This design was run with a modified .lib file in place of the original IHP SG13G2 PDK's. Gate delays, capacitances and power were changed (see the excerpt below), so these are not the results of the original IHP SG13G2. The PDK's .lef, .gds and wire RC files are unchanged.

$ cat config.mk
export PLATFORM = ihp-sg13g2
export DESIGN_NAME = display_text_writer_flat
export DESIGN_NICKNAME = d
export VERILOG_FILES = /design/src/rtl/display_pkg.sv /design/src/rtl/display_text_writer_if.sv /design/src/rtl/display_text_writer.sv /design/src/flat_wrapper.sv
export SDC_FILE = /design/constraint.sdc
export NUM_CORES = 1
export LEC_CHECK = 0
export BUFFER_PORTS_ARGS = -buffer_cell sg13g2_buf_4
export CORE_MARGIN = 20
export CORE_UTILIZATION = 64
export CTS_BUF_LIST = sg13g2_buf_16
export CTS_CLUSTER_DIAMETER = 120
export DETAILED_ROUTE_END_ITERATION = 6
export LIB_FILES = /design/modified/sg13g2_stdcell_typ_1p20V_25C.lib
export PLACE_DENSITY_LB_ADDON = 0.08
export SLEW_MARGIN = 20
export SYNTH_ARGS = -nofsm -noshare
export SYNTH_HDL_FRONTEND = slang
export SYNTH_SLANG_ARGS = --single-unit
$ cat constraint.sdc
create_clock -name clk -period 3.3 [get_ports clk]
set_input_delay 0.33 -clock clk [delete_from_list [all_inputs] [get_ports clk]]
set_output_delay 0.33 -clock clk [all_outputs]
set_load 0.01 [all_outputs]
$ cat src/rtl/display_pkg.sv
// Shared constants and types for the text display writer.
package display_pkg;
  localparam int DISP_COLS = 80;
  localparam int DISP_ROWS = 32;

  localparam logic [7:0] ASCII_SPACE = 8'h20;
  localparam logic [7:0] ASCII_LF    = 8'h0A;
  localparam logic [7:0] ASCII_CR    = 8'h0D;
  localparam logic [7:0] ASCII_BS    = 8'h08;

  typedef enum logic [1:0] {IDLE, CLR_LINE, CLR_ALL} disp_wr_state_t;

  function automatic logic is_printable(input logic [7:0] c);
    return (c >= 8'h20) && (c <= 8'h7E);
  endfunction
endpackage

$ cat src/rtl/display_text_writer_if.sv
// Producer byte handshake plus display memory write port.
interface display_text_writer_if #(parameter int ADDR_W = 12);
  logic [7:0]        char_data;
  logic              char_valid;
  logic              char_ready;
  logic              clr_req;
  logic [ADDR_W-1:0] wr_addr;
  logic [7:0]        wr_data;
  logic              wr_en;

  modport slave  (input  char_data, char_valid, clr_req,
                  output char_ready, wr_addr, wr_data, wr_en);
  modport master (output char_data, char_valid, clr_req,
                  input  char_ready, wr_addr, wr_data, wr_en);
endinterface

$ cat src/rtl/display_text_writer.sv
// Cursor-tracking character writer for the 80x32 text buffer; handles LF/CR/BS
// and fills lines or the whole screen with spaces using one shared counter.
module display_text_writer
  import display_pkg::*;
#(
  parameter int COLS   = DISP_COLS,
  parameter int ROWS   = DISP_ROWS,
  parameter int ADDR_W = 12
) (
  input  logic                 clk,
  input  logic                 resetn,
  display_text_writer_if.slave bus,
  output logic [6:0]           cur_x,
  output logic [4:0]           cur_y,
  output logic                 busy
);
  localparam logic [6:0]        LAST_COL  = 7'(COLS - 1);
  localparam logic [4:0]        LAST_ROW  = 5'(ROWS - 1);
  localparam logic [ADDR_W-1:0] ROW_STEP  = ADDR_W'(COLS);
  localparam logic [ADDR_W-1:0] LAST_FILL = ADDR_W'(COLS - 1);
  localparam logic [ADDR_W-1:0] LAST_CELL = ADDR_W'(COLS * ROWS - 1);

  disp_wr_state_t    state_q, state_d;
  logic [6:0]        cur_x_q, cur_x_d;
  logic [4:0]        cur_y_q, cur_y_d;
  logic [ADDR_W-1:0] row_base_q, row_base_d;
  logic [ADDR_W-1:0] fill_q, fill_d;
  logic              wr_en_q, wr_en_d;
  logic [ADDR_W-1:0] wr_addr_q, wr_addr_d;
  logic [7:0]        wr_data_q, wr_data_d;
  logic              row_adv;

  always_ff @(posedge clk or negedge resetn) begin
    if (!resetn) begin
      state_q    <= IDLE;
      cur_x_q    <= '0;
      cur_y_q    <= '0;
      row_base_q <= '0;
      fill_q     <= '0;
      wr_en_q    <= 1'b0;
      wr_addr_q  <= '0;
      wr_data_q  <= '0;
    end else begin
      state_q    <= state_d;
      cur_x_q    <= cur_x_d;
      cur_y_q    <= cur_y_d;
      row_base_q <= row_base_d;
      fill_q     <= fill_d;
      wr_en_q    <= wr_en_d;
      wr_addr_q  <= wr_addr_d;
      wr_data_q  <= wr_data_d;
    end
  end

  always_comb begin
    state_d    = state_q;
    cur_x_d    = cur_x_q;
    cur_y_d    = cur_y_q;
    row_base_d = row_base_q;
    fill_d     = fill_q;
    wr_en_d    = 1'b0;
    wr_addr_d  = wr_addr_q;
    wr_data_d  = wr_data_q;
    row_adv    = 1'b0;
    // A clear request wins over everything, including a pending byte.
    if (bus.clr_req) begin
      state_d = CLR_ALL;
      fill_d  = '0;
    end else begin
      case (state_q)
        IDLE: if (bus.char_valid) begin
          if (is_printable(bus.char_data)) begin
            wr_en_d   = 1'b1;
            wr_addr_d = row_base_q + ADDR_W'(cur_x_q);
            wr_data_d = bus.char_data;
            if (cur_x_q == LAST_COL) row_adv = 1'b1;
            else                     cur_x_d = cur_x_q + 7'd1;
          end else if (bus.char_data == ASCII_LF) begin
            row_adv = 1'b1;
          end else if (bus.char_data == ASCII_CR) begin
            cur_x_d = '0;
          end else if (bus.char_data == ASCII_BS && cur_x_q != '0) begin
            cur_x_d   = cur_x_q - 7'd1;
            wr_en_d   = 1'b1;
            wr_addr_d = row_base_q + ADDR_W'(cur_x_q - 7'd1);
            wr_data_d = ASCII_SPACE;
          end
          if (row_adv) begin
            cur_x_d = '0;
            state_d = CLR_LINE;
            fill_d  = '0;
            if (cur_y_q == LAST_ROW) begin
              cur_y_d    = '0;
              row_base_d = '0;
            end else begin
              cur_y_d    = cur_y_q + 5'd1;
              row_base_d = row_base_q + ROW_STEP;
            end
          end
        end
        CLR_LINE: begin
          wr_en_d   = 1'b1;
          wr_addr_d = row_base_q + fill_q;
          wr_data_d = ASCII_SPACE;
          if (fill_q == LAST_FILL) state_d = IDLE;
          else                     fill_d  = fill_q + 1'b1;
        end
        CLR_ALL: begin
          wr_en_d   = 1'b1;
          wr_addr_d = fill_q;
          wr_data_d = ASCII_SPACE;
          if (fill_q == LAST_CELL) begin
            state_d    = IDLE;
            cur_x_d    = '0;
            cur_y_d    = '0;
            row_base_d = '0;
          end else begin
            fill_d = fill_q + 1'b1;
          end
        end
        default: state_d = IDLE;
      endcase
    end
  end

  always_comb begin
    busy           = (state_q != IDLE);
    bus.char_ready = (state_q == IDLE) && !bus.clr_req;
    bus.wr_en      = wr_en_q;
    bus.wr_addr    = wr_addr_q;
    bus.wr_data    = wr_data_q;
    cur_x          = cur_x_q;
    cur_y          = cur_y_q;
  end
endmodule

$ cat src/flat_wrapper.sv
// flat-port wrapper written by rule: the top's interface ports become plain ports
module display_text_writer_flat import display_pkg::*;
#(
  parameter int COLS   = DISP_COLS,
  parameter int ROWS   = DISP_ROWS,
  parameter int ADDR_W = 12
)
  (clk, resetn, cur_x, cur_y, busy, bus_char_data, bus_char_valid, bus_clr_req, bus_char_ready, bus_wr_addr, bus_wr_data, bus_wr_en);
  display_text_writer_if #(.ADDR_W(ADDR_W)) bus_i ();
  input  logic clk;
  input  logic resetn;
  output logic [6:0] cur_x;
  output logic [4:0] cur_y;
  output logic busy;
  input wire logic [$bits(bus_i.char_data)-1:0] bus_char_data;
  input wire logic [$bits(bus_i.char_valid)-1:0] bus_char_valid;
  input wire logic [$bits(bus_i.clr_req)-1:0] bus_clr_req;
  output wire logic [$bits(bus_i.char_ready)-1:0] bus_char_ready;
  output wire logic [$bits(bus_i.wr_addr)-1:0] bus_wr_addr;
  output wire logic [$bits(bus_i.wr_data)-1:0] bus_wr_data;
  output wire logic [$bits(bus_i.wr_en)-1:0] bus_wr_en;
  assign bus_i.char_data = bus_char_data;
  assign bus_i.char_valid = bus_char_valid;
  assign bus_i.clr_req = bus_clr_req;
  assign bus_char_ready = bus_i.char_ready;
  assign bus_wr_addr = bus_i.wr_addr;
  assign bus_wr_data = bus_i.wr_data;
  assign bus_wr_en = bus_i.wr_en;
  display_text_writer #(.COLS(COLS), .ROWS(ROWS), .ADDR_W(ADDR_W)) u_core (.clk(clk), .resetn(resetn), .bus(bus_i), .cur_x(cur_x), .cur_y(cur_y), .busy(busy));
endmodule
$ cat ihp-sg13g2_excerpts/config.mk
# From ihp-sg13g2/config.mk (excerpt)
# The design's config.mk overrides what is set with ?=.
export DONT_USE_CELLS += \
sg13g2_lgcp_1 \
sg13g2_sighold \
sg13g2_slgcp_1 \
sg13g2_dfrbp_2
export IO_PLACER_V ?= Metal2
export IO_PLACER_H ?= Metal3
export MIN_ROUTING_LAYER    ?= Metal2
export MAX_ROUTING_LAYER    ?= Metal5
$ cat ihp-sg13g2_excerpts/tech.lef
# From ihp-sg13g2/lef/sg13g2_tech.lef (excerpt)
LAYER Metal1
  TYPE ROUTING ;
  DIRECTION HORIZONTAL ;
  PITCH 0.42 ;
  WIDTH 0.16 ;
END Metal1
LAYER Metal2
  TYPE ROUTING ;
  DIRECTION VERTICAL ;
  PITCH 0.48 ;
  WIDTH 0.20 ;
END Metal2
LAYER Metal3
  TYPE ROUTING ;
  DIRECTION HORIZONTAL ;
  PITCH 0.42 ;
  WIDTH 0.20 ;
END Metal3
LAYER Metal4
  TYPE ROUTING ;
  DIRECTION VERTICAL ;
  PITCH 0.48 ;
  WIDTH 0.20 ;
END Metal4
LAYER Metal5
  TYPE ROUTING ;
  DIRECTION HORIZONTAL ;
  PITCH 0.42 ;
  WIDTH 0.20 ;
END Metal5
# From ihp-sg13g2/lef/sg13g2_stdcell.lef (excerpt)
SITE CoreSite
  CLASS CORE ;
  SIZE 0.48 BY 3.78 ;
END CoreSite
$ cat ihp-sg13g2_excerpts/setRC.tcl
# From ihp-sg13g2/setRC.tcl (excerpt)
# Resistance in kohm and capacitance in pF, per um of wire. Final timing uses extracted values instead.
set_layer_rc -layer Metal2 -resistance 2.53519E-03 -capacitance 1.69121E-04
set_layer_rc -layer Metal3 -resistance 1.54329E-03 -capacitance 1.82832E-04
set_layer_rc -layer Metal4 -resistance 6.31424E-04 -capacitance 1.66454E-04
set_layer_rc -layer Metal5 -resistance 6.84051E-04 -capacitance 8.57431E-05
set_wire_rc -signal -resistance 2.07259E-03 -capacitance 1.73072E-04
set_wire_rc -clock -resistance 2.48603E-03 -capacitance 1.44812E-04
$ cat ihp-sg13g2_excerpts/modified/cells.lib
/* Modified .lib (not the original IHP SG13G2 values) */
/* Excerpt of the modified library that the flow read. Cells: for some kinds of gate, the type with
   the most total area after synthesis of run 1. Some cells of the worst setup path after synthesis
   of run 1 are included. Delay tables are given for some arcs of that path, cut to the rows and
   columns near its slews and loads. Where several tables fit an arc's edges, the slowest sets its
   delay; tables that set no delay on this path are left out. The other tables are samples, cut to
   their first index points. Everything else is left out. */
/* /design/modified/sg13g2_stdcell_typ_1p20V_25C.lib (modified) */
library (sg13g2_stdcell_typ_1p20V_25C) {
  delay_model : table_lookup;
  capacitive_load_unit (1,pf);
  leakage_power_unit : "1pW";
  time_unit : "1ns";
  voltage_unit : "1V";
  nom_voltage : 1.2;
  power_lut_template (POWER_7x7ds1) {
    variable_1 : input_transition_time;
    variable_2 : total_output_net_capacitance;
  }
  lu_table_template (TIMING_DELAY_7x7ds1) {
    variable_1 : input_net_transition;
    variable_2 : total_output_net_capacitance;
  }
  power_lut_template (passive_POWER_7x1ds1) {
    variable_1 : input_transition_time;
  }
  cell (sg13g2_a21oi_1) {
    area : 9.072;
    cell_leakage_power : 207.203;
    pin (Y) {
      direction : "output";
      function : "!((A1*A2)+B1)";
      max_capacitance : 0.3;
    }
    pin (A1) {
      direction : "input";
      capacitance : 0.00271253;
    }
    pin (A2) {
      direction : "input";
      capacitance : 0.00274454;
    }
    pin (B1) {
      direction : "input";
      capacitance : 0.00259046;
    }
  }
  cell (sg13g2_a221oi_1) {
    area : 14.5152;
    pin (Y) {
      direction : "output";
      function : "!((A1*A2)+(B1*B2)+C1)";
      max_capacitance : 0.3;
      timing () {
        related_pin : "B1";
        timing_sense : negative_unate;
        timing_type : combinational;
        when : "(A1 * !A2 * B2 * !C1)";
        cell_rise (TIMING_DELAY_7x7ds1) {
          index_1 ("0.0186, 0.0966, 0.174");
          index_2 ("0.001, 0.0234");
          values ( \
            "0.0916182, 0.284383", \
            "0.117221, 0.312912", \
            "0.135923, 0.33784" \
          );
        }
      }
    }
    pin (A1) {
      direction : "input";
      capacitance : 0.0026699;
    }
    pin (A2) {
      direction : "input";
      capacitance : 0.00270222;
    }
    pin (B1) {
      direction : "input";
      capacitance : 0.00263208;
    }
    pin (B2) {
      direction : "input";
      capacitance : 0.00271853;
    }
    pin (C1) {
      direction : "input";
      capacitance : 0.00257031;
    }
  }
  cell (sg13g2_and3_1) {
    area : 12.7008;
    cell_leakage_power : 300.657;
    pin (X) {
      direction : "output";
      function : "(A*B*C)";
      max_capacitance : 0.3;
    }
    pin (A) {
      direction : "input";
      capacitance : 0.00276393;
    }
    pin (B) {
      direction : "input";
      capacitance : 0.00274071;
    }
    pin (C) {
      direction : "input";
      capacitance : 0.0027495;
    }
  }
  cell (sg13g2_and4_1) {
    area : 14.5152;
    pin (X) {
      direction : "output";
      function : "(A*B*C*D)";
      max_capacitance : 0.3;
      timing () {
        related_pin : "D";
        timing_sense : positive_unate;
        timing_type : combinational;
        cell_fall (TIMING_DELAY_7x7ds1) {
          index_1 ("0.0186, 0.0966, 0.174");
          index_2 ("0.001, 0.0234, 0.039");
          values ( \
            "0.0604103, 0.108216, 0.136717", \
            "0.0923424, 0.140542, 0.169058", \
            "0.114895, 0.164255, 0.192738" \
          );
        }
      }
    }
    pin (A) {
      direction : "input";
      capacitance : 0.00258305;
    }
    pin (B) {
      direction : "input";
      capacitance : 0.00272041;
    }
    pin (C) {
      direction : "input";
      capacitance : 0.0027154;
    }
    pin (D) {
      direction : "input";
      capacitance : 0.00272407;
    }
  }
  cell (sg13g2_buf_1) {
    area : 7.2576;
    cell_leakage_power : 249.316;
    pin (X) {
      direction : "output";
      function : "A";
      max_capacitance : 0.3;
    }
    pin (A) {
      direction : "input";
      capacitance : 0.00205968;
    }
  }
  cell (sg13g2_buf_4) {
    area : 14.5152;
    pin (X) {
      direction : "output";
      function : "A";
      max_capacitance : 1.2;
      timing () {
        related_pin : "A";
        timing_sense : positive_unate;
        timing_type : combinational;
        cell_rise (TIMING_DELAY_7x7ds1) {
          index_1 ("0.0186, 0.0966, 0.174, 0.3294");
          index_2 ("0.001, 0.0936, 0.156");
          values ( \
            "0.0609419, 0.125966, 0.163825", \
            "0.0968033, 0.162844, 0.200506", \
            "0.122179, 0.190347, 0.227864", \
            "0.159974, 0.232756, 0.269324" \
          );
        }
      }
    }
    pin (A) {
      direction : "input";
      capacitance : 0.00336896;
    }
  }
  cell (sg13g2_dfrbpq_1) {
    area : 48.9888;
    cell_leakage_power : 724.933;
    pin (Q) {
      direction : "output";
      function : "IQ";
      max_capacitance : 0.3;
      timing () {
        related_pin : "CLK";
        timing_sense : non_unate;
        timing_type : rising_edge;
        cell_rise (TIMING_DELAY_7x7ds1) {
          index_1 ("0.0186, 0.0966, 0.174");
          index_2 ("0.001, 0.0234, 0.039");
          values ( \
            "0.128176, 0.181676, 0.217195", \
            "0.158984, 0.212956, 0.24857", \
            "0.180033, 0.233905, 0.26951" \
          );
        }
      }
    }
    pin (CLK) {
      direction : "input";
      capacitance : 0.0026035;
      internal_power () {
        rise_power (passive_POWER_7x1ds1) {
          index_1 ("0.0186, 0.0966, 0.174");
          values ( \
            "0.0181168, 0.0174832, 0.0175265" \
          );
        }
      }
    }
    pin (D) {
      direction : "input";
      capacitance : 0.00133444;
    }
    pin (RESET_B) {
      direction : "input";
      capacitance : 0.00478146;
    }
    ff (IQ,IQN) {
      clear : "RESET_B'";
      clocked_on : "CLK";
      next_state : "D";
    }
  }
  cell (sg13g2_inv_1) {
    area : 5.4432;
    cell_leakage_power : 76.2339;
    pin (Y) {
      direction : "output";
      function : "!(A)";
      max_capacitance : 0.3;
      timing () {
        related_pin : "A";
        timing_sense : negative_unate;
        timing_type : combinational;
        cell_rise (TIMING_DELAY_7x7ds1) {
          index_1 ("0.0186, 0.0966, 0.174");
          index_2 ("0.001, 0.0234, 0.039");
          values ( \
            "0.0146009, 0.0602768, 0.0909773", \
            "0.0282817, 0.0904391, 0.122363", \
            "0.0351161, 0.114331, 0.149978" \
          );
        }
      }
    }
    pin (A) {
      direction : "input";
      capacitance : 0.00229396;
    }
  }
  cell (sg13g2_mux2_1) {
    area : 18.144;
    cell_leakage_power : 554.263;
    pin (X) {
      direction : "output";
      function : "(!S*A0)+(S*A1)";
      max_capacitance : 0.3;
      timing () {
        related_pin : "A0";
        timing_sense : positive_unate;
        timing_type : combinational;
        cell_rise (TIMING_DELAY_7x7ds1) {
          index_1 ("0.0186, 0.0966, 0.174");
          index_2 ("0.001, 0.0234, 0.039");
          values ( \
            "0.074652, 0.141382, 0.183326", \
            "0.108209, 0.175254, 0.217289", \
            "0.131045, 0.198933, 0.241104" \
          );
        }
      }
    }
    pin (A0) {
      direction : "input";
      capacitance : 0.00336447;
    }
    pin (A1) {
      direction : "input";
      capacitance : 0.00349038;
    }
    pin (S) {
      direction : "input";
      capacitance : 0.00611088;
    }
  }
  cell (sg13g2_nand2_1) {
    area : 7.2576;
    cell_leakage_power : 100.745;
    pin (Y) {
      direction : "output";
      function : "!(A*B)";
      max_capacitance : 0.3;
      internal_power () {
        related_pin : "B";
        rise_power (POWER_7x7ds1) {
          index_1 ("0.0186, 0.0966, 0.174");
          index_2 ("0.001, 0.0234");
          values ( \
            "0.00299231, 0.00321864", \
            "0.0027583, 0.00300982", \
            "0.00293676, 0.00291522" \
          );
        }
      }
    }
    pin (A) {
      direction : "input";
      capacitance : 0.00236646;
    }
    pin (B) {
      direction : "input";
      capacitance : 0.00244206;
    }
  }
  cell (sg13g2_nand4_1) {
    area : 10.8864;
    pin (Y) {
      direction : "output";
      function : "!(A*B*C*D)";
      max_capacitance : 0.3;
      timing () {
        related_pin : "D";
        timing_sense : negative_unate;
        timing_type : combinational;
        cell_fall (TIMING_DELAY_7x7ds1) {
          index_1 ("0.0186, 0.0966");
          index_2 ("0.001, 0.0234, 0.039");
          values ( \
            "0.0771494, 0.242628, 0.356598", \
            "0.101178, 0.269686, 0.383992" \
          );
        }
      }
    }
    pin (A) {
      direction : "input";
      capacitance : 0.00235424;
    }
    pin (B) {
      direction : "input";
      capacitance : 0.00246848;
    }
    pin (C) {
      direction : "input";
      capacitance : 0.00248384;
    }
    pin (D) {
      direction : "input";
      capacitance : 0.00245946;
    }
  }
  cell (sg13g2_nor2_1) {
    area : 7.2576;
    cell_leakage_power : 184.09;
    pin (Y) {
      direction : "output";
      function : "!(A+B)";
      max_capacitance : 0.3;
    }
    pin (A) {
      direction : "input";
      capacitance : 0.00340556;
    }
    pin (B) {
      direction : "input";
      capacitance : 0.00326935;
    }
  }
  cell (sg13g2_nor2_2) {
    area : 10.8864;
    pin (Y) {
      direction : "output";
      function : "!(A+B)";
      max_capacitance : 0.3;
      timing () {
        related_pin : "A";
        timing_sense : negative_unate;
        timing_type : combinational;
        cell_fall (TIMING_DELAY_7x7ds1) {
          index_1 ("0.0186, 0.0966, 0.174");
          index_2 ("0.001, 0.0234, 0.039");
          values ( \
            "0.0177336, 0.0381127, 0.0512931", \
            "0.0366674, 0.0689745, 0.0852675", \
            "0.0473167, 0.089841, 0.110312" \
          );
        }
      }
    }
    pin (A) {
      direction : "input";
      capacitance : 0.00649972;
    }
    pin (B) {
      direction : "input";
      capacitance : 0.00627684;
    }
  }
  cell (sg13g2_o21ai_1) {
    area : 9.072;
    cell_leakage_power : 184.894;
    pin (Y) {
      direction : "output";
      function : "!((A1+A2)*B1)";
      max_capacitance : 0.3;
      timing () {
        related_pin : "A1";
        timing_sense : negative_unate;
        timing_type : combinational;
        cell_rise (TIMING_DELAY_7x7ds1) {
          index_1 ("0.0186, 0.0966, 0.174");
          index_2 ("0.001, 0.0234");
          values ( \
            "0.0534732, 0.178902", \
            "0.0762786, 0.204826", \
            "0.0911072, 0.227012" \
          );
        }
      }
      internal_power () {
        related_pin : "B1";
        rise_power (POWER_7x7ds1) {
          index_1 ("0.0186, 0.0966, 0.174");
          index_2 ("0.001, 0.0234, 0.039");
          values ( \
            "0.00289992, 0.00377931, 0.00376626", \
            "0.0026373, 0.00337515, 0.00344188", \
            "0.0028912, 0.00312745, 0.00336094" \
          );
        }
      }
    }
    pin (A1) {
      direction : "input";
      capacitance : 0.00337155;
    }
    pin (A2) {
      direction : "input";
      capacitance : 0.0033406;
    }
    pin (B1) {
      direction : "input";
      capacitance : 0.00320963;
    }
  }
  cell (sg13g2_or2_1) {
    area : 9.072;
    cell_leakage_power : 158.555;
    pin (X) {
      direction : "output";
      function : "(A+B)";
      max_capacitance : 0.3;
    }
    pin (A) {
      direction : "input";
      capacitance : 0.00244406;
    }
    pin (B) {
      direction : "input";
      capacitance : 0.00227415;
    }
  }
  cell (sg13g2_or3_1) {
    area : 12.7008;
    pin (X) {
      direction : "output";
      function : "(A+B+C)";
      max_capacitance : 0.3;
      timing () {
        related_pin : "B";
        timing_sense : positive_unate;
        timing_type : combinational;
        cell_fall (TIMING_DELAY_7x7ds1) {
          index_1 ("0.0186, 0.0966");
          index_2 ("0.001, 0.0234");
          values ( \
            "0.121702, 0.192939", \
            "0.148458, 0.219951" \
          );
        }
      }
    }
    pin (A) {
      direction : "input";
      capacitance : 0.00256829;
    }
    pin (B) {
      direction : "input";
      capacitance : 0.00250235;
    }
    pin (C) {
      direction : "input";
      capacitance : 0.00237905;
    }
  }
  cell (sg13g2_tielo) {
    area : 7.2576;
    cell_leakage_power : 105.283;
    pin (L_LO) {
      direction : "output";
      function : "0";
    }
  }
  cell (sg13g2_xnor2_1) {
    area : 14.5152;
    cell_leakage_power : 229.825;
    pin (Y) {
      direction : "output";
      function : "!(A^B)";
      max_capacitance : 0.3;
      timing () {
        related_pin : "A";
        timing_sense : non_unate;
        timing_type : combinational;
        cell_rise (TIMING_DELAY_7x7ds1) {
          index_1 ("0.0186, 0.0966");
          index_2 ("0.001, 0.0234");
          values ( \
            "0.0348135, 0.119306", \
            "0.0524402, 0.139893" \
          );
        }
      }
    }
    pin (A) {
      direction : "input";
      capacitance : 0.0059591;
    }
    pin (B) {
      direction : "input";
      capacitance : 0.00539361;
    }
  }
}
Results with the modified .lib:
The excerpt's cells in the synthesized netlist of run 1
Instances and area: dfrbpq_1 (count 54, area 2645.4 µm²); o21ai_1 (count 82, area 743.9 µm²); nand2_1 (count 50, area 362.9 µm²); nor2_1 (count 46, area 333.8 µm²); a21oi_1 (count 32, area 290.3 µm²); buf_1 (count 34, area 246.8 µm²); xnor2_1 (count 14, area 203.2 µm²); and3_1 (count 11, area 139.7 µm²); buf_4 (count 8, area 116.1 µm²); inv_1 (count 20, area 108.9 µm²); mux2_1 (count 6, area 108.9 µm²); nand4_1 (count 9, area 98.0 µm²); and4_1 (count 4, area 58.1 µm²); a221oi_1 (count 3, area 43.5 µm²); or2_1 (count 4, area 36.3 µm²); or3_1 (count 2, area 25.4 µm²); nor2_2 (count 1, area 10.9 µm²); tielo (count 1, area 7.3 µm²); other types (19) (count 130, area 1376.9 µm²); all cells (count 511, area 6956.2 µm²).

Worst setup path after synthesis of run 1, arc by arc
OpenSTA, ideal clock, no wires.

Kind: in2reg. Input arrival: 0.3300 ns.

Arcs: and4_1 (arc D->X, edge in and out fall->fall, slew at the input 0.0000 ns, fanout 2, load capacitance 0.0053 pF, cell delay 0.0620 ns); a221oi_1 (arc B1->Y, edge in and out fall->rise, slew at the input 0.0247 ns, fanout 2, load capacitance 0.0063 pF, cell delay 0.1393 ns); buf_4 (arc A->X, edge in and out rise->rise, slew at the input 0.1415 ns, fanout 10, load capacitance 0.0351 pF, cell delay 0.1363 ns); nor2_2 (arc A->Y, edge in and out rise->fall, slew at the input 0.0481 ns, fanout 6, load capacitance 0.0160 pF, cell delay 0.0415 ns); or3_1 (arc A->X, edge in and out fall->fall, slew at the input 0.0307 ns, fanout 1, load capacitance 0.0077 pF, cell delay 0.1515 ns); buf_8 (arc A->X, edge in and out fall->fall, slew at the input 0.0459 ns, fanout 7, load capacitance 0.0206 pF, cell delay 0.0714 ns); nand3_1 (arc B->Y, edge in and out fall->rise, slew at the input 0.0208 ns, fanout 1, load capacitance 0.0026 pF, cell delay 0.0324 ns); nand4_1 (arc D->Y, edge in and out rise->fall, slew at the input 0.0288 ns, fanout 2, load capacitance 0.0067 pF, cell delay 0.1226 ns); o21ai_1 (arc A1->Y, edge in and out fall->rise, slew at the input 0.1041 ns, fanout 3, load capacitance 0.0107 pF, cell delay 0.1335 ns); a21oi_2 (arc A2->Y, edge in and out rise->fall, slew at the input 0.1156 ns, fanout 2, load capacitance 0.0056 pF, cell delay 0.0808 ns); or3_1 (arc B->X, edge in and out fall->fall, slew at the input 0.0448 ns, fanout 1, load capacitance 0.0024 pF, cell delay 0.1351 ns); nand3_1 (arc B->Y, edge in and out fall->rise, slew at the input 0.0311 ns, fanout 1, load capacitance 0.0013 pF, cell delay 0.0324 ns).

Data arrival time: 1.4689 ns. Data required time: 3.2030 ns. Slack: 1.7342 ns.

Results with the modified .lib:
==> metrics.md, run 1 <==
| Metric | Value |
|---|---|
| Status | complete, no violations |
| 1st-iter DRT viols | between 200 and 300 |
| Rel. slew slack | 0.864 |
| Final setup margin | roughly 1.4 ns |
| Worst EP required | 3.33 ns |
| Final Util | 0.767 |
| Synth cell count leaders | o21ai_1, dfrbpq_1, nand2_1 |
| Largest net degree at the start of global routing | 9 |
| Initial Util | 0.683 |
| Area contributors post-synth | dfrbpq_1, o21ai_1, nand2_1 |
| Main combinational cell family by area after synthesis | simple AND/OR/NAND/NOR gates |
| Clk buf depth | 2 |
| Worst Tran Pin Value | 0.340 ns |
| DRC | 0 |
| Fmax | 523 MHz |
| Cell area after synthesis | a little under 0.007 mm2 |
| DRT Pass-1 Iters | 4 |
| Detailed Route WL | 13,300 um |
| P&R area growth vs syn | 12.4% |
| Worst hold path type | flop to flop |
| Row Count | 26 |
| Drt wl/cell | 24.1 um |
| Mapped Avg Cell Area | 13.6 um2 |
| DP Area | 0.00740 mm2 |
| Slew Limit Fails | 0 |
| Dpl ws | around 1.3 ns |
| XOR/XNOR Fraction of Synth Area | 0.0334 |
| DIE AREA | 0.0208 mm2 |
| Power, Total | between 2 and 2.5 mW |
| Peak supply drop | 5.83 mV |
| Crit Path Category | input port to flop |
| Gates resized, CTS repair | 0 |
| Clk Latency, worst-skew pair | approximately 0.14 ns |
| Post-Synthesis Net Count | 523 |
| Tmin final | 1.91 ns |
| R2r setup slk | 1.45 ns |
| Layout cell share with drive strength beyond 1 | 0.114 |
| Reg2reg start | u_core.cur_x[2]$_DFFE_PN0P_ |
| Synth top area share | 0.380 |
| Core area | 0.0102 mm2 |
| Maxcap violations | 0 |
| Routed Antenna Nets | 0 |
| Total gr overflow | 0 |
| Port bufs | 45 |
| Cells after synthesis | 511 |
| Die H | 144 um |
| Initial antenna violation count | 0 |
| Max-fanout violation count | 0 |
| Count of hold-fix buffers inserted at cts | 0 |
| Post-route setup TNS | 0 ns |
| Skew final | 0.00477 ns |
| Tapcell Cnt | 0 |
| Die Width | 144 um |
| Worst Setup SP | bus_char_data[2] |
| Part of the power in registers | 0.673 |
| TritonCTS clock tree | done |
| Vias in the first global route | 3,467 |
| Arr. time, crit path | 1.95 ns |
| Final hold vios | 0 |
| Post-DP HPWL | around 10,000 um |
| Sequential fraction of the synthesis area | 0.380 |
| Switching share of total power | 0.119 |
| Clock network fraction of design power | 0.257 |
| Final net count | 565 |
| CP Capture Type | flop |
| Clock root buffer | buf_16 |
| Via Count | 3,629 |
| Filler cells | 441 |
| Crit path to | u_core.bus.wr_addr[11]$_DFFE_PN0P_ |
| Internal power | roughly 1.9 mW |
| Final setup viols | 0 |
| P_leak | 363 nW |
| Net Sw Power | 261 uW |
| Critical path launch point type | input port |
| Total GRT Usage | 0.0865 |
| RSZ-0062 raised after global routing | no |
| Top-Level Pins | 47 |
| Clock sink total | 54 |
| Pwr/cell area | approximately 280 mW/mm2 |
| Vias per inst | 6.56 |
| Worst-path maximum fanout | 8 |
| Simple-gate portion of the synthesized area | 0.292 |
| Setup Buffers After CTS | 0 |
| Num CTS Buffers | 9 |
| Clock transition at path regs | 0.02 ns |
| Synth unique cells | 37 |
| Mux share of post-synthesis cell area | 0.0156 |
| First-pass GRT wire length | 21,200 um |
| Routability congestion estimate from global placement | 0.486 |
| Ys Warns | 1 |
| Inserted Diodes | 0 |
| Htree depth | 3 |
| Flops & latches, synth | 54 |
| Cell area after layout | 0.00782 mm2 |
| R2R cell count | 11 |
| Most common cell in the netlist | o21ai_1 |
| Ys flop type | dfrbpq_1 |
| Crit Reg-Reg Endpoint | u_core.bus.wr_addr[11]$_DFFE_PN0P_ |
| Logic pwr share | 0.070 |
| Fin crit share | 0.579 |
| Compound-gate portion of the synthesized area | 0.190 |
| Area leader, netlist | dfrbpq_1 |
routing by layer:
layer	GRT usage	wire length (um)
Metal2	0.226	6970
Metal3	0.130	5670
Metal4	0.00219	687
Metal5	0	0
layout make-up:
cell class / count / area, um2 / share of cell area
multi-input cells: 382 / 3690 / 0.472
flip-flops and latches: 54 / 2650 / 0.338
repair buffers: 85 / 943 / 0.121
clock buffers: 9 / 408 / 0.0522
inverters: 20 / 109 / 0.0139
clock inverters: 2 / 10.9 / 0.00139
tie cells: 1 / 7.26 / 0.000928
cells in the final DEF, fill, tap and decap left out, types with 12 or more instances in the layout:
cell type and count:
a21o_1 12, a21oi_1 32, and2_1 13, buf_1 40, buf_4 45, dfrbpq_1 54, inv_1 22, nand2_1 50
nand2b_1 20, nand3_1 16, nor2_1 46, nor3_1 16, o21ai_1 82, xnor2_1 14
worst max-delay path, stage by stage:
cell      delay (ns)
buf_4           0.05
and4_1          0.08
a221oi_1        0.25
buf_1           0.21
buf_1           0.18
and3_1          0.13
or3_1           0.15
a221oi_1        0.10
nor3_1          0.12
o21ai_1         0.10
a21oi_2         0.09
or3_1           0.09
nand3_1         0.06
state kept, by name (all words and copies together), names as in the netlist:
| signal | cells |
|---|---|
| u_core.cur_x | 7 |
| u_core.bus.wr_data | 7 |
| u_core.cur_y | 5 |
| u_core.state_q | 2 |
| u_core.bus.wr_en | 1 |
| u_core.row_base_q | 8 |
| u_core.bus.wr_addr | 12 |
| u_core.fill_q | 12 |
power by group through the flow:
stage / combinational [mW] / clock (mW) / sequential [mW]
6_report: 0.153 / 0.564 / 1.48
5_1_grt: 0.165 / 0.595 / 1.48
4_1_cts: 0.151 / 0.573 / 1.48
3_5_place_dp: 0.150 / 0 / 1.48
3_3_place_gp: 0.146 / 0 / 1.48
2_1_floorplan: 0.112 / 0 / 1.48
how the worst min path moves through the flow:
stage                                 startpoint                                end  slack (ns)  cells after the start
2_1_floorplan  u_core.row_base_q[10]$_DFFE_PN0P_  u_core.row_base_q[10]$_DFFE_PN0P_        0.22                      1
3_3_place_gp   u_core.bus.wr_data[2]$_DFFE_PN0P_  u_core.bus.wr_data[2]$_DFFE_PN0P_        0.22                      2
3_5_place_dp   u_core.bus.wr_data[1]$_DFFE_PN0P_  u_core.bus.wr_data[1]$_DFFE_PN0P_        0.23                      2
4_1_cts        u_core.bus.wr_data[1]$_DFFE_PN0P_  u_core.bus.wr_data[1]$_DFFE_PN0P_        0.23                      2
5_1_grt        u_core.bus.wr_data[3]$_DFFE_PN0P_  u_core.bus.wr_data[3]$_DFFE_PN0P_        0.25                      2
6_report       u_core.bus.wr_data[1]$_DFFE_PN0P_  u_core.bus.wr_data[1]$_DFFE_PN0P_        0.23                      2
stage by stage:
| step | hold WS [ns] | instances |
|---|---|---|
| CTS | 0.231 | 553 |
| global placement | 0.222 | 542 |
| detailed placement | 0.227 | 542 |
| floorplan | 0.215 | 511 |
| finish | 0.232 | 553 |
| global route | 0.245 | 553 |
kinds of logic (layout without fill, tap and decap cells):
logic type | after synthesis | count (layout)
muxes | 6 | 6
AOI/OAI and AO/OA | 137 | 137
DFF | 54 | 54
buffers and inverters | 74 | 116
and+or+nand+nor | 223 | 223
other | 1 | 1
xor gates and xnor gates | 16 | 16
(Power assumes the default switching activity.)
==> run 2: changes to the inputs <==
--- a/config.mk
+++ b/config.mk
@@ -7,7 +7,7 @@
 export LEC_CHECK = 0
 export BUFFER_PORTS_ARGS = -buffer_cell sg13g2_buf_4
 export CORE_MARGIN = 20
-export CORE_UTILIZATION = 64
+export CORE_UTILIZATION = 54
 export CTS_BUF_LIST = sg13g2_buf_16
 export CTS_CLUSTER_DIAMETER = 120
 export DETAILED_ROUTE_END_ITERATION = 6
==> constraint.sdc (replaced) <==
create_clock -name clk -period 1.7 [get_ports clk]
set_input_delay 0.17 -clock clk [delete_from_list [all_inputs] [get_ports clk]]
set_output_delay 0.17 -clock clk [all_outputs]
set_load 0.01 [all_outputs]
Results with the modified .lib:
==> run 2 against run 1 <==
Effect of this change: via count is 0.44% lower; first-iteration DRC count shrank 14%; cell count grew 3.1%; largest power group unchanged; hold slack got worse by 0.059 ns; core utilization is 13 points lower; combinational power is 97% higher; global-route usage fell by 0.59 points; sequential power up 93%; die area increased by 13%.
==> metrics.md, run 2 (synthesized netlist as in run 1, its figures left out) <==
| Metric | Value |
|---|---|
| Status | complete, no violations (unchanged) |
| DRC | 0 (unchanged) |
| Die H | 154 um (was 144 um) |
| Inserted Diodes | 0 (unchanged) |
| Arr. time, crit path | 1.59 ns (was 1.95 ns) |
| First-pass GRT wire length | 22,200 um (was 21,200 um) |
| Core area | 0.0124 mm2 (was 0.0102 mm2) |
| CP Capture Type | flop (unchanged) |
| Fmax | 645 MHz |
| Routed Antenna Nets | 0 (unchanged) |
| Rel. slew slack | 0.887 (was 0.864) |
| Total gr overflow | 0 (unchanged) |
| Vias in the first global route | 3,514 (was 3,467) |
| DRT Pass-1 Iters | 4 (unchanged) |
| Post-route setup TNS | 0 ns (unchanged) |
| Initial Util | 0.560 (was 0.683) |
| Crit Path Category | flop to flop (was input port to flop) |
| Maxcap violations | 0 (unchanged) |
| TritonCTS clock tree | done (unchanged) |
| Critical path launch point type | flop (was input port) |
| Final setup margin | 0.150 ns (was 1.39 ns) |
| Slew Limit Fails | 0 (unchanged) |
| Detailed Route WL | 13,600 um (was 13,300 um) |
| Vias per inst | 6.34 (was 6.56) |
| Worst Tran Pin Value | 0.282 ns (was 0.340 ns) |
| Clock transition at path regs | 0.02 ns (about the same) |
| Via Count | 3,613 (was 3,629) |
| Port bufs | 45 (unchanged) |
| Clock sink total | 54 (unchanged) |
| Row Count | 29 (was 26) |
| Clk Latency, worst-skew pair | 0.14 ns (about the same) |
| 1st-iter DRT viols | 228 (was 264) |
| Reg2reg start | u_core.fill_q[0]$_DFFE_PN0P_ (was u_core.cur_x[2]$_DFFE_PN0P_) |
| Final setup viols | 0 (unchanged) |
| Tmin final | around 1.5 ns |
| Area of the multi-input gates | 0.00369 mm2 (unchanged) |
| Final hold slack | 0.173 ns (was 0.232 ns) |
| Clk buf depth | 2 (unchanged) |
| Dpl ws | 0.0860 ns (was 1.29 ns) |
| Routability congestion estimate from global placement | 0.483 (was 0.486) |
| Initial antenna violation count | 0 (unchanged) |
| Skew final | 0.00463 ns (was 0.00477 ns) |
| DIE AREA | 0.0236 mm2 (was 0.0208 mm2) |
| Post-Place Cells | 553 (was 542) |
| Max-fanout violation count | 0 (unchanged) |
| Final net count | 582 (was 565) |
| Htree depth | 3 (unchanged) |
| Layout cell share with drive strength beyond 1 | 0.123 (was 0.114) |
| Top-Level Pins | 47 (unchanged) |
| Worst-path maximum fanout | 7 (was 8) |
| Register Area | 0.00265 mm2 (unchanged) |
| Worst hold path type | input port to flop (was flop to flop) |
| Clock root buffer | buf_16 (unchanged) |
| Drt wl/cell | 23.8 um (was 24.1 um) |
| Worst EP required | 1.74 ns (was 3.33 ns) |
| Fin crit share | 0.912 |
| Finished Layout Cells | 570 (was 553) |
| Hold path start | bus_clr_req (was u_core.bus.wr_data[1]$_DFFE_PN0P_) |
| DP Area | 0.00749 mm2 (was 0.00740 mm2) |
| Most common cell after layout, fill and taps aside | o21ai_1 (unchanged) |
| Cell area after layout | 0.00797 mm2 (was 0.00782 mm2) |
| P&R area growth vs syn | 14.6% (was 12.4%) |
| Final hold vios | 0 (unchanged) |
| P_leak | 584 nW (was 363 nW) |
| Die Width | 154 um (was 144 um) |
| RSZ-0062 raised after global routing | no (unchanged) |
| Filler cells | 672 (was 441) |
| Largest net degree at the start of global routing | 9 (unchanged) |
| Pwr/cell area | 537 mW/mm2 (was 280 mW/mm2) |
| Tapcell Cnt | 0 (unchanged) |
| Post-DP HPWL | 10,600 um (was 10,300 um) |
| Total GRT Usage | 0.0806 (was 0.0865) |
| Num CTS Buffers | 9 (unchanged) |
| Worst Setup SP | u_core.fill_q[0]$_DFFE_PN0P_ (was bus_char_data[2]) |
| Peak supply drop | 7.14 mV (was 5.83 mV) |
| Most frequent cells in the layout | o21ai_1, dfrbpq_1, nand2_1, buf_1, buf_4 (was o21ai_1, dfrbpq_1, nand2_1) |
run 2: cell types whose count changed in the layout (fill, tap and decap cells not counted):
cell,change
buf_2,+4
buf_1,+10
buf_4,+3
run 2: path summary, 6_finish.rpt:
| check | endpoint | slack (ns) | depth (start not counted) |
|---|---|---|---|
| worst max-delay path | u_core.cur_x[2]$_DFFE_PN0P_ | 0.15 | 10 |
| worst min-delay path | u_core.state_q[0]$_DFFE_PN0P_ | 0.17 | 2 |
| worst max register to register | u_core.cur_x[2]$_DFFE_PN0P_ | 0.15 | 10 |
| worst min register to register | u_core.bus.wr_addr[3]$_DFFE_PN0P_ | 0.23 | 2 |
| max in group asynchronous | u_core.bus.wr_data[2]$_DFFE_PN0P_ | 1.06 | 3 |
| min in group asynchronous | u_core.row_base_q[10]$_DFFE_PN0P_ | 0.22 | 1 |
run 2: stage by stage:
stage               utilization  power [mW]
global route              0.642        4.38
CTS                       0.637        4.30
global placement          0.603        3.17
detailed placement        0.603        3.18
finish                    0.642        4.28
floorplan                     -        3.10
run 2: layout make-up:
cell class              instances  area share
multi-input cells             382       0.463
inverters                      20      0.0137
flip-flops and latches         54       0.332
clock inverters                 2     0.00137
tie cells                       1    0.000911
clock buffers                   9      0.0512
repair buffers                102       0.137
run 2: critical path, stage by stage, from the launching register on:
cell and delay [ns]:
dfrbpq_1 0.18, and3_1 0.14, and4_1 0.15, and4_1 0.18, nand3_1 0.16, mux2_1 0.15
nor3_1 0.11, nand2b_2 0.09, buf_1 0.12, nor3_1 0.09, a21o_1 0.09
run 2: metal layers:
| metal | track usage | wire [um] | vias to the layer above |
|---|---|---|---|
| Metal5 | 0 | 0 | - |
| Metal4 | 0.000583 | 462 | 0 |
| Metal3 | 0.126 | 6030 | 78 |
| Metal2 | 0.205 | 7090 | 1635 |
| Metal1 | - | - | 1900 |
run 2: repair_timing:
item                                    4_1_cts  5_1_grt
setup buffers                                 0        6
resized for setup                             0        1
hold buffers                                  0        0
endpoints found under the setup margin        0        6
run 2: power by group:
group	switching (mW)	internal, mW
registers	0.0130	2.85
logic	0.151	0.152
clock network	0.358	0.753
==> run 3: changes to the inputs <==
--- a/config.mk
+++ b/config.mk
@@ -8,7 +8,6 @@
 export BUFFER_PORTS_ARGS = -buffer_cell sg13g2_buf_4
 export CORE_MARGIN = 20
 export CORE_UTILIZATION = 54
-export CTS_BUF_LIST = sg13g2_buf_16
 export CTS_CLUSTER_DIAMETER = 120
 export DETAILED_ROUTE_END_ITERATION = 6
 export LIB_FILES = /design/modified/sg13g2_stdcell_typ_1p20V_25C.lib
Results with the modified .lib:
==> run 3 against run 2 <==
Effect of this change: power fell by 15%; critical endpoint is now u_core.cur_y[3]$_DFFE_PN0P_; clock-buffer cell count increased by 2; sequential share of layout area up 1.3 points; cell area fell by 3.7%; register-to-register slack worse by 0.03 ns; die area unchanged; non-clock buffer count is 2 lower; core utilization shrank 2.4 points.
==> metrics.md, run 3 (synthesized netlist as in run 1, its figures left out) <==
| Metric | Value |
|---|---|
| Status | complete, no violations (unchanged) |
| CP Capture Type | flop (unchanged) |
| Rel. slew slack | 0.886 (was 0.887) |
| Vias per inst | 6.25 (was 6.34) |
| Final Util | 0.618 (was 0.642) |
| Final hold vios | 0 (unchanged) |
| Reg2reg start | u_core.fill_q[2]$_DFFE_PN0P_ (was u_core.fill_q[0]$_DFFE_PN0P_) |
| Slowest-stage cell, CP | dfrbpq_1 (unchanged) |
| Worst Setup SP | u_core.fill_q[2]$_DFFE_PN0P_ (was u_core.fill_q[0]$_DFFE_PN0P_) |
| Worst path cell trace | and3_1 > and4_1 > and4_1 > nand3_1 > mux2_1 > nor3_1 > o21ai_1 > buf_1 > o21ai_1 > o21ai_1 (was and3_1 > and4_1 > and4_1 > nand3_1 > mux2_1 > nor3_1 > nand2b_2 > buf_1 > nor3_1 > a21o_1) |
| Skew final | 0.00872 ns (was 0.00463 ns) |
| Clock root buffer | buf_4 (was buf_16) |
| Maxcap violations | 0 (unchanged) |
| R2r setup slk | 0.12 ns (was 0.15 ns) |
| Final net count | 580 (was 582) |
| Layout cell share with drive strength beyond 1 | 0.123 (about the same) |
| DRT Pass-1 Iters | 4 (unchanged) |
| Tapcell Cnt | 0 (unchanged) |
| Pwr/cell area | 474 mW/mm2 (was 537 mW/mm2) |
| Crit path top cell by count | o21ai_1 |
| P_leak | 596 nW (was 584 nW) |
| Fin crit share | 0.929 (was 0.912) |
| Area of the multi-input gates | 0.00369 mm2 (unchanged) |
| Register Area | 0.00265 mm2 (unchanged) |
| Crit Path Category | flop to flop (unchanged) |
| Most frequent cells in the layout | o21ai_1, buf_4, dfrbpq_1 (was o21ai_1, dfrbpq_1, nand2_1, buf_1, buf_4) |
| Total gr overflow | 0 (unchanged) |
| Num CTS Buffers | 9 (unchanged) |
| Drt wl/cell | 23.9 um (was 23.8 um) |
| Post-Place Cells | 553 (unchanged) |
| Clock transition at path regs | 0.05 ns (was 0.02 ns) |
| P&R area growth vs syn | 10.4% (was 14.6%) |
| Vias in the first global route | 3,512 (was 3,514) |
| Largest delay share family, worst path | simple AND/OR/NAND/NOR gates (unchanged) |
| Worst Path Buf+Inv | 1 (unchanged) |
| Die H | 154 um (unchanged) |
| Total GRT Usage | 0.0793 (was 0.0806) |
| RSZ-0062 raised after global routing | no (unchanged) |
| Via Count | 3,550 (was 3,613) |
| Die Width | 154 um (unchanged) |
| Top-Level Pins | 47 (unchanged) |
| Clk buf depth | 2 (unchanged) |
| Slew Limit Fails | 0 (unchanged) |
| TritonCTS clock tree | done (unchanged) |
| First-pass GRT wire length | 22,000 um (was 22,200 um) |
| Worst Tran Pin Value | 0.286 ns (was 0.282 ns) |
| Most common cell after layout, fill and taps aside | o21ai_1 (unchanged) |
| Worst-path maximum fanout | 6 (was 7) |
| Htree depth | 3 (unchanged) |
| Critical Path Stages | 10 (unchanged) |
| Clk Latency, worst-skew pair | 0.20 ns (was 0.14 ns) |
| DRC | 0 (unchanged) |
| Peak supply drop | 5.70 mV (was 7.14 mV) |
| Finished Layout Cells | 568 (was 570) |
| Core area | 0.0124 mm2 (unchanged) |
| Post-route setup TNS | 0 ns (unchanged) |
| Clock sink total | 54 (unchanged) |
| CP peak stage delay | 0.19 ns (was 0.18 ns) |
| Tmin final | 1.58 ns (was 1.55 ns) |
| Gates resized, CTS repair | 0 (unchanged) |
| Routability congestion estimate from global placement | 0.483 (unchanged) |
| Detailed Route WL | 13,600 um (about the same) |
| R2R cell count | 10 (unchanged) |
| Critical path launch point type | flop (unchanged) |
| Filler cells | 693 (was 672) |
| Max-fanout violation count | 0 (unchanged) |
| DIE AREA | 0.0236 mm2 (unchanged) |
| Crit Reg-Reg Endpoint | u_core.cur_y[3]$_DFFE_PN0P_ (was u_core.cur_x[2]$_DFFE_PN0P_) |
| Worst EP required | 1.80 ns (was 1.74 ns) |
| Final setup viols | 0 (unchanged) |
| Initial Util | 0.560 (unchanged) |
| Largest net degree at the start of global routing | 9 (unchanged) |
| Post-DP HPWL | 10,600 um (unchanged) |
| Fmax | 633 MHz (was 645 MHz) |
| Initial antenna violation count | 0 (unchanged) |
| Port bufs | 45 (unchanged) |
| Routed Antenna Nets | 0 (unchanged) |
| Crit path to | u_core.cur_y[3]$_DFFE_PN0P_ (was u_core.cur_x[2]$_DFFE_PN0P_) |
| Arr. time, crit path | 1.68 ns (was 1.59 ns) |
| Inserted Diodes | 0 (unchanged) |
| 1st-iter DRT viols | 195 (was 228) |
| Worst hold path type | input port to flop (unchanged) |
| Row Count | 29 (unchanged) |
## run 3: layer usage
layer   GRT usage  routed length (um)  vias to the layer above
Metal5          0                   0                        -
Metal4    0.00272                 565                        0
Metal3      0.122                5970                       84
Metal2      0.202                7020                     1574
Metal1          -                   -                     1892
## run 3: cell type report
cell class              count  share of cell area
clock buffers              11              0.0194
inverters                  20              0.0142
multi-input cells         382               0.481
flip-flops and latches     54               0.345
tie cells                   1            0.000945
repair buffers            100               0.140
## run 3: power by group
part           internal [mW]  switching [mW]
Sequential              2.83          0.0131
Clock                  0.212           0.280
Combinational          0.152           0.150
## run 3: worst min path at each step
stage | start | endpoint | cells past startpoint
detailed placement | u_core.bus.wr_addr[3]$_DFFE_PN0P_ | u_core.bus.wr_addr[3]$_DFFE_PN0P_ | 2
CTS | bus_clr_req | u_core.state_q[0]$_DFFE_PN0P_ | 2
floorplan | u_core.row_base_q[10]$_DFFE_PN0P_ | u_core.row_base_q[10]$_DFFE_PN0P_ | 1
global placement | u_core.bus.wr_addr[6]$_DFFE_PN0P_ | u_core.bus.wr_addr[6]$_DFFE_PN0P_ | 2
global route | bus_clr_req | u_core.state_q[0]$_DFFE_PN0P_ | 2
finish | bus_clr_req | u_core.state_q[0]$_DFFE_PN0P_ | 2
## run 3: repair_timing
item / 4_1_cts / 5_1_grt
setup buffers: 0 / 4
hold buffers: 0 / 0
endpoints found under the setup margin: 0 / 1
## run 3: through the flow
| stage | setup slack (ns) | area [um2] | power (mW) | hold slack (ns) |
|---|---|---|---|---|
| 6_report | 0.120 | 7680 | 3.64 | 0.104 |
| 5_1_grt | 0.00351 | 7680 | 3.72 | 0.0884 |
| 4_1_cts | 0.114 | 7640 | 3.65 | 0.0946 |
| 3_5_place_dp | 0.0860 | 7490 | 3.18 | 0.226 |
| 3_3_place_gp | 0.111 | 7490 | 3.17 | 0.222 |
| 2_1_floorplan | 0.294 | 6960 | 3.10 | 0.215 |
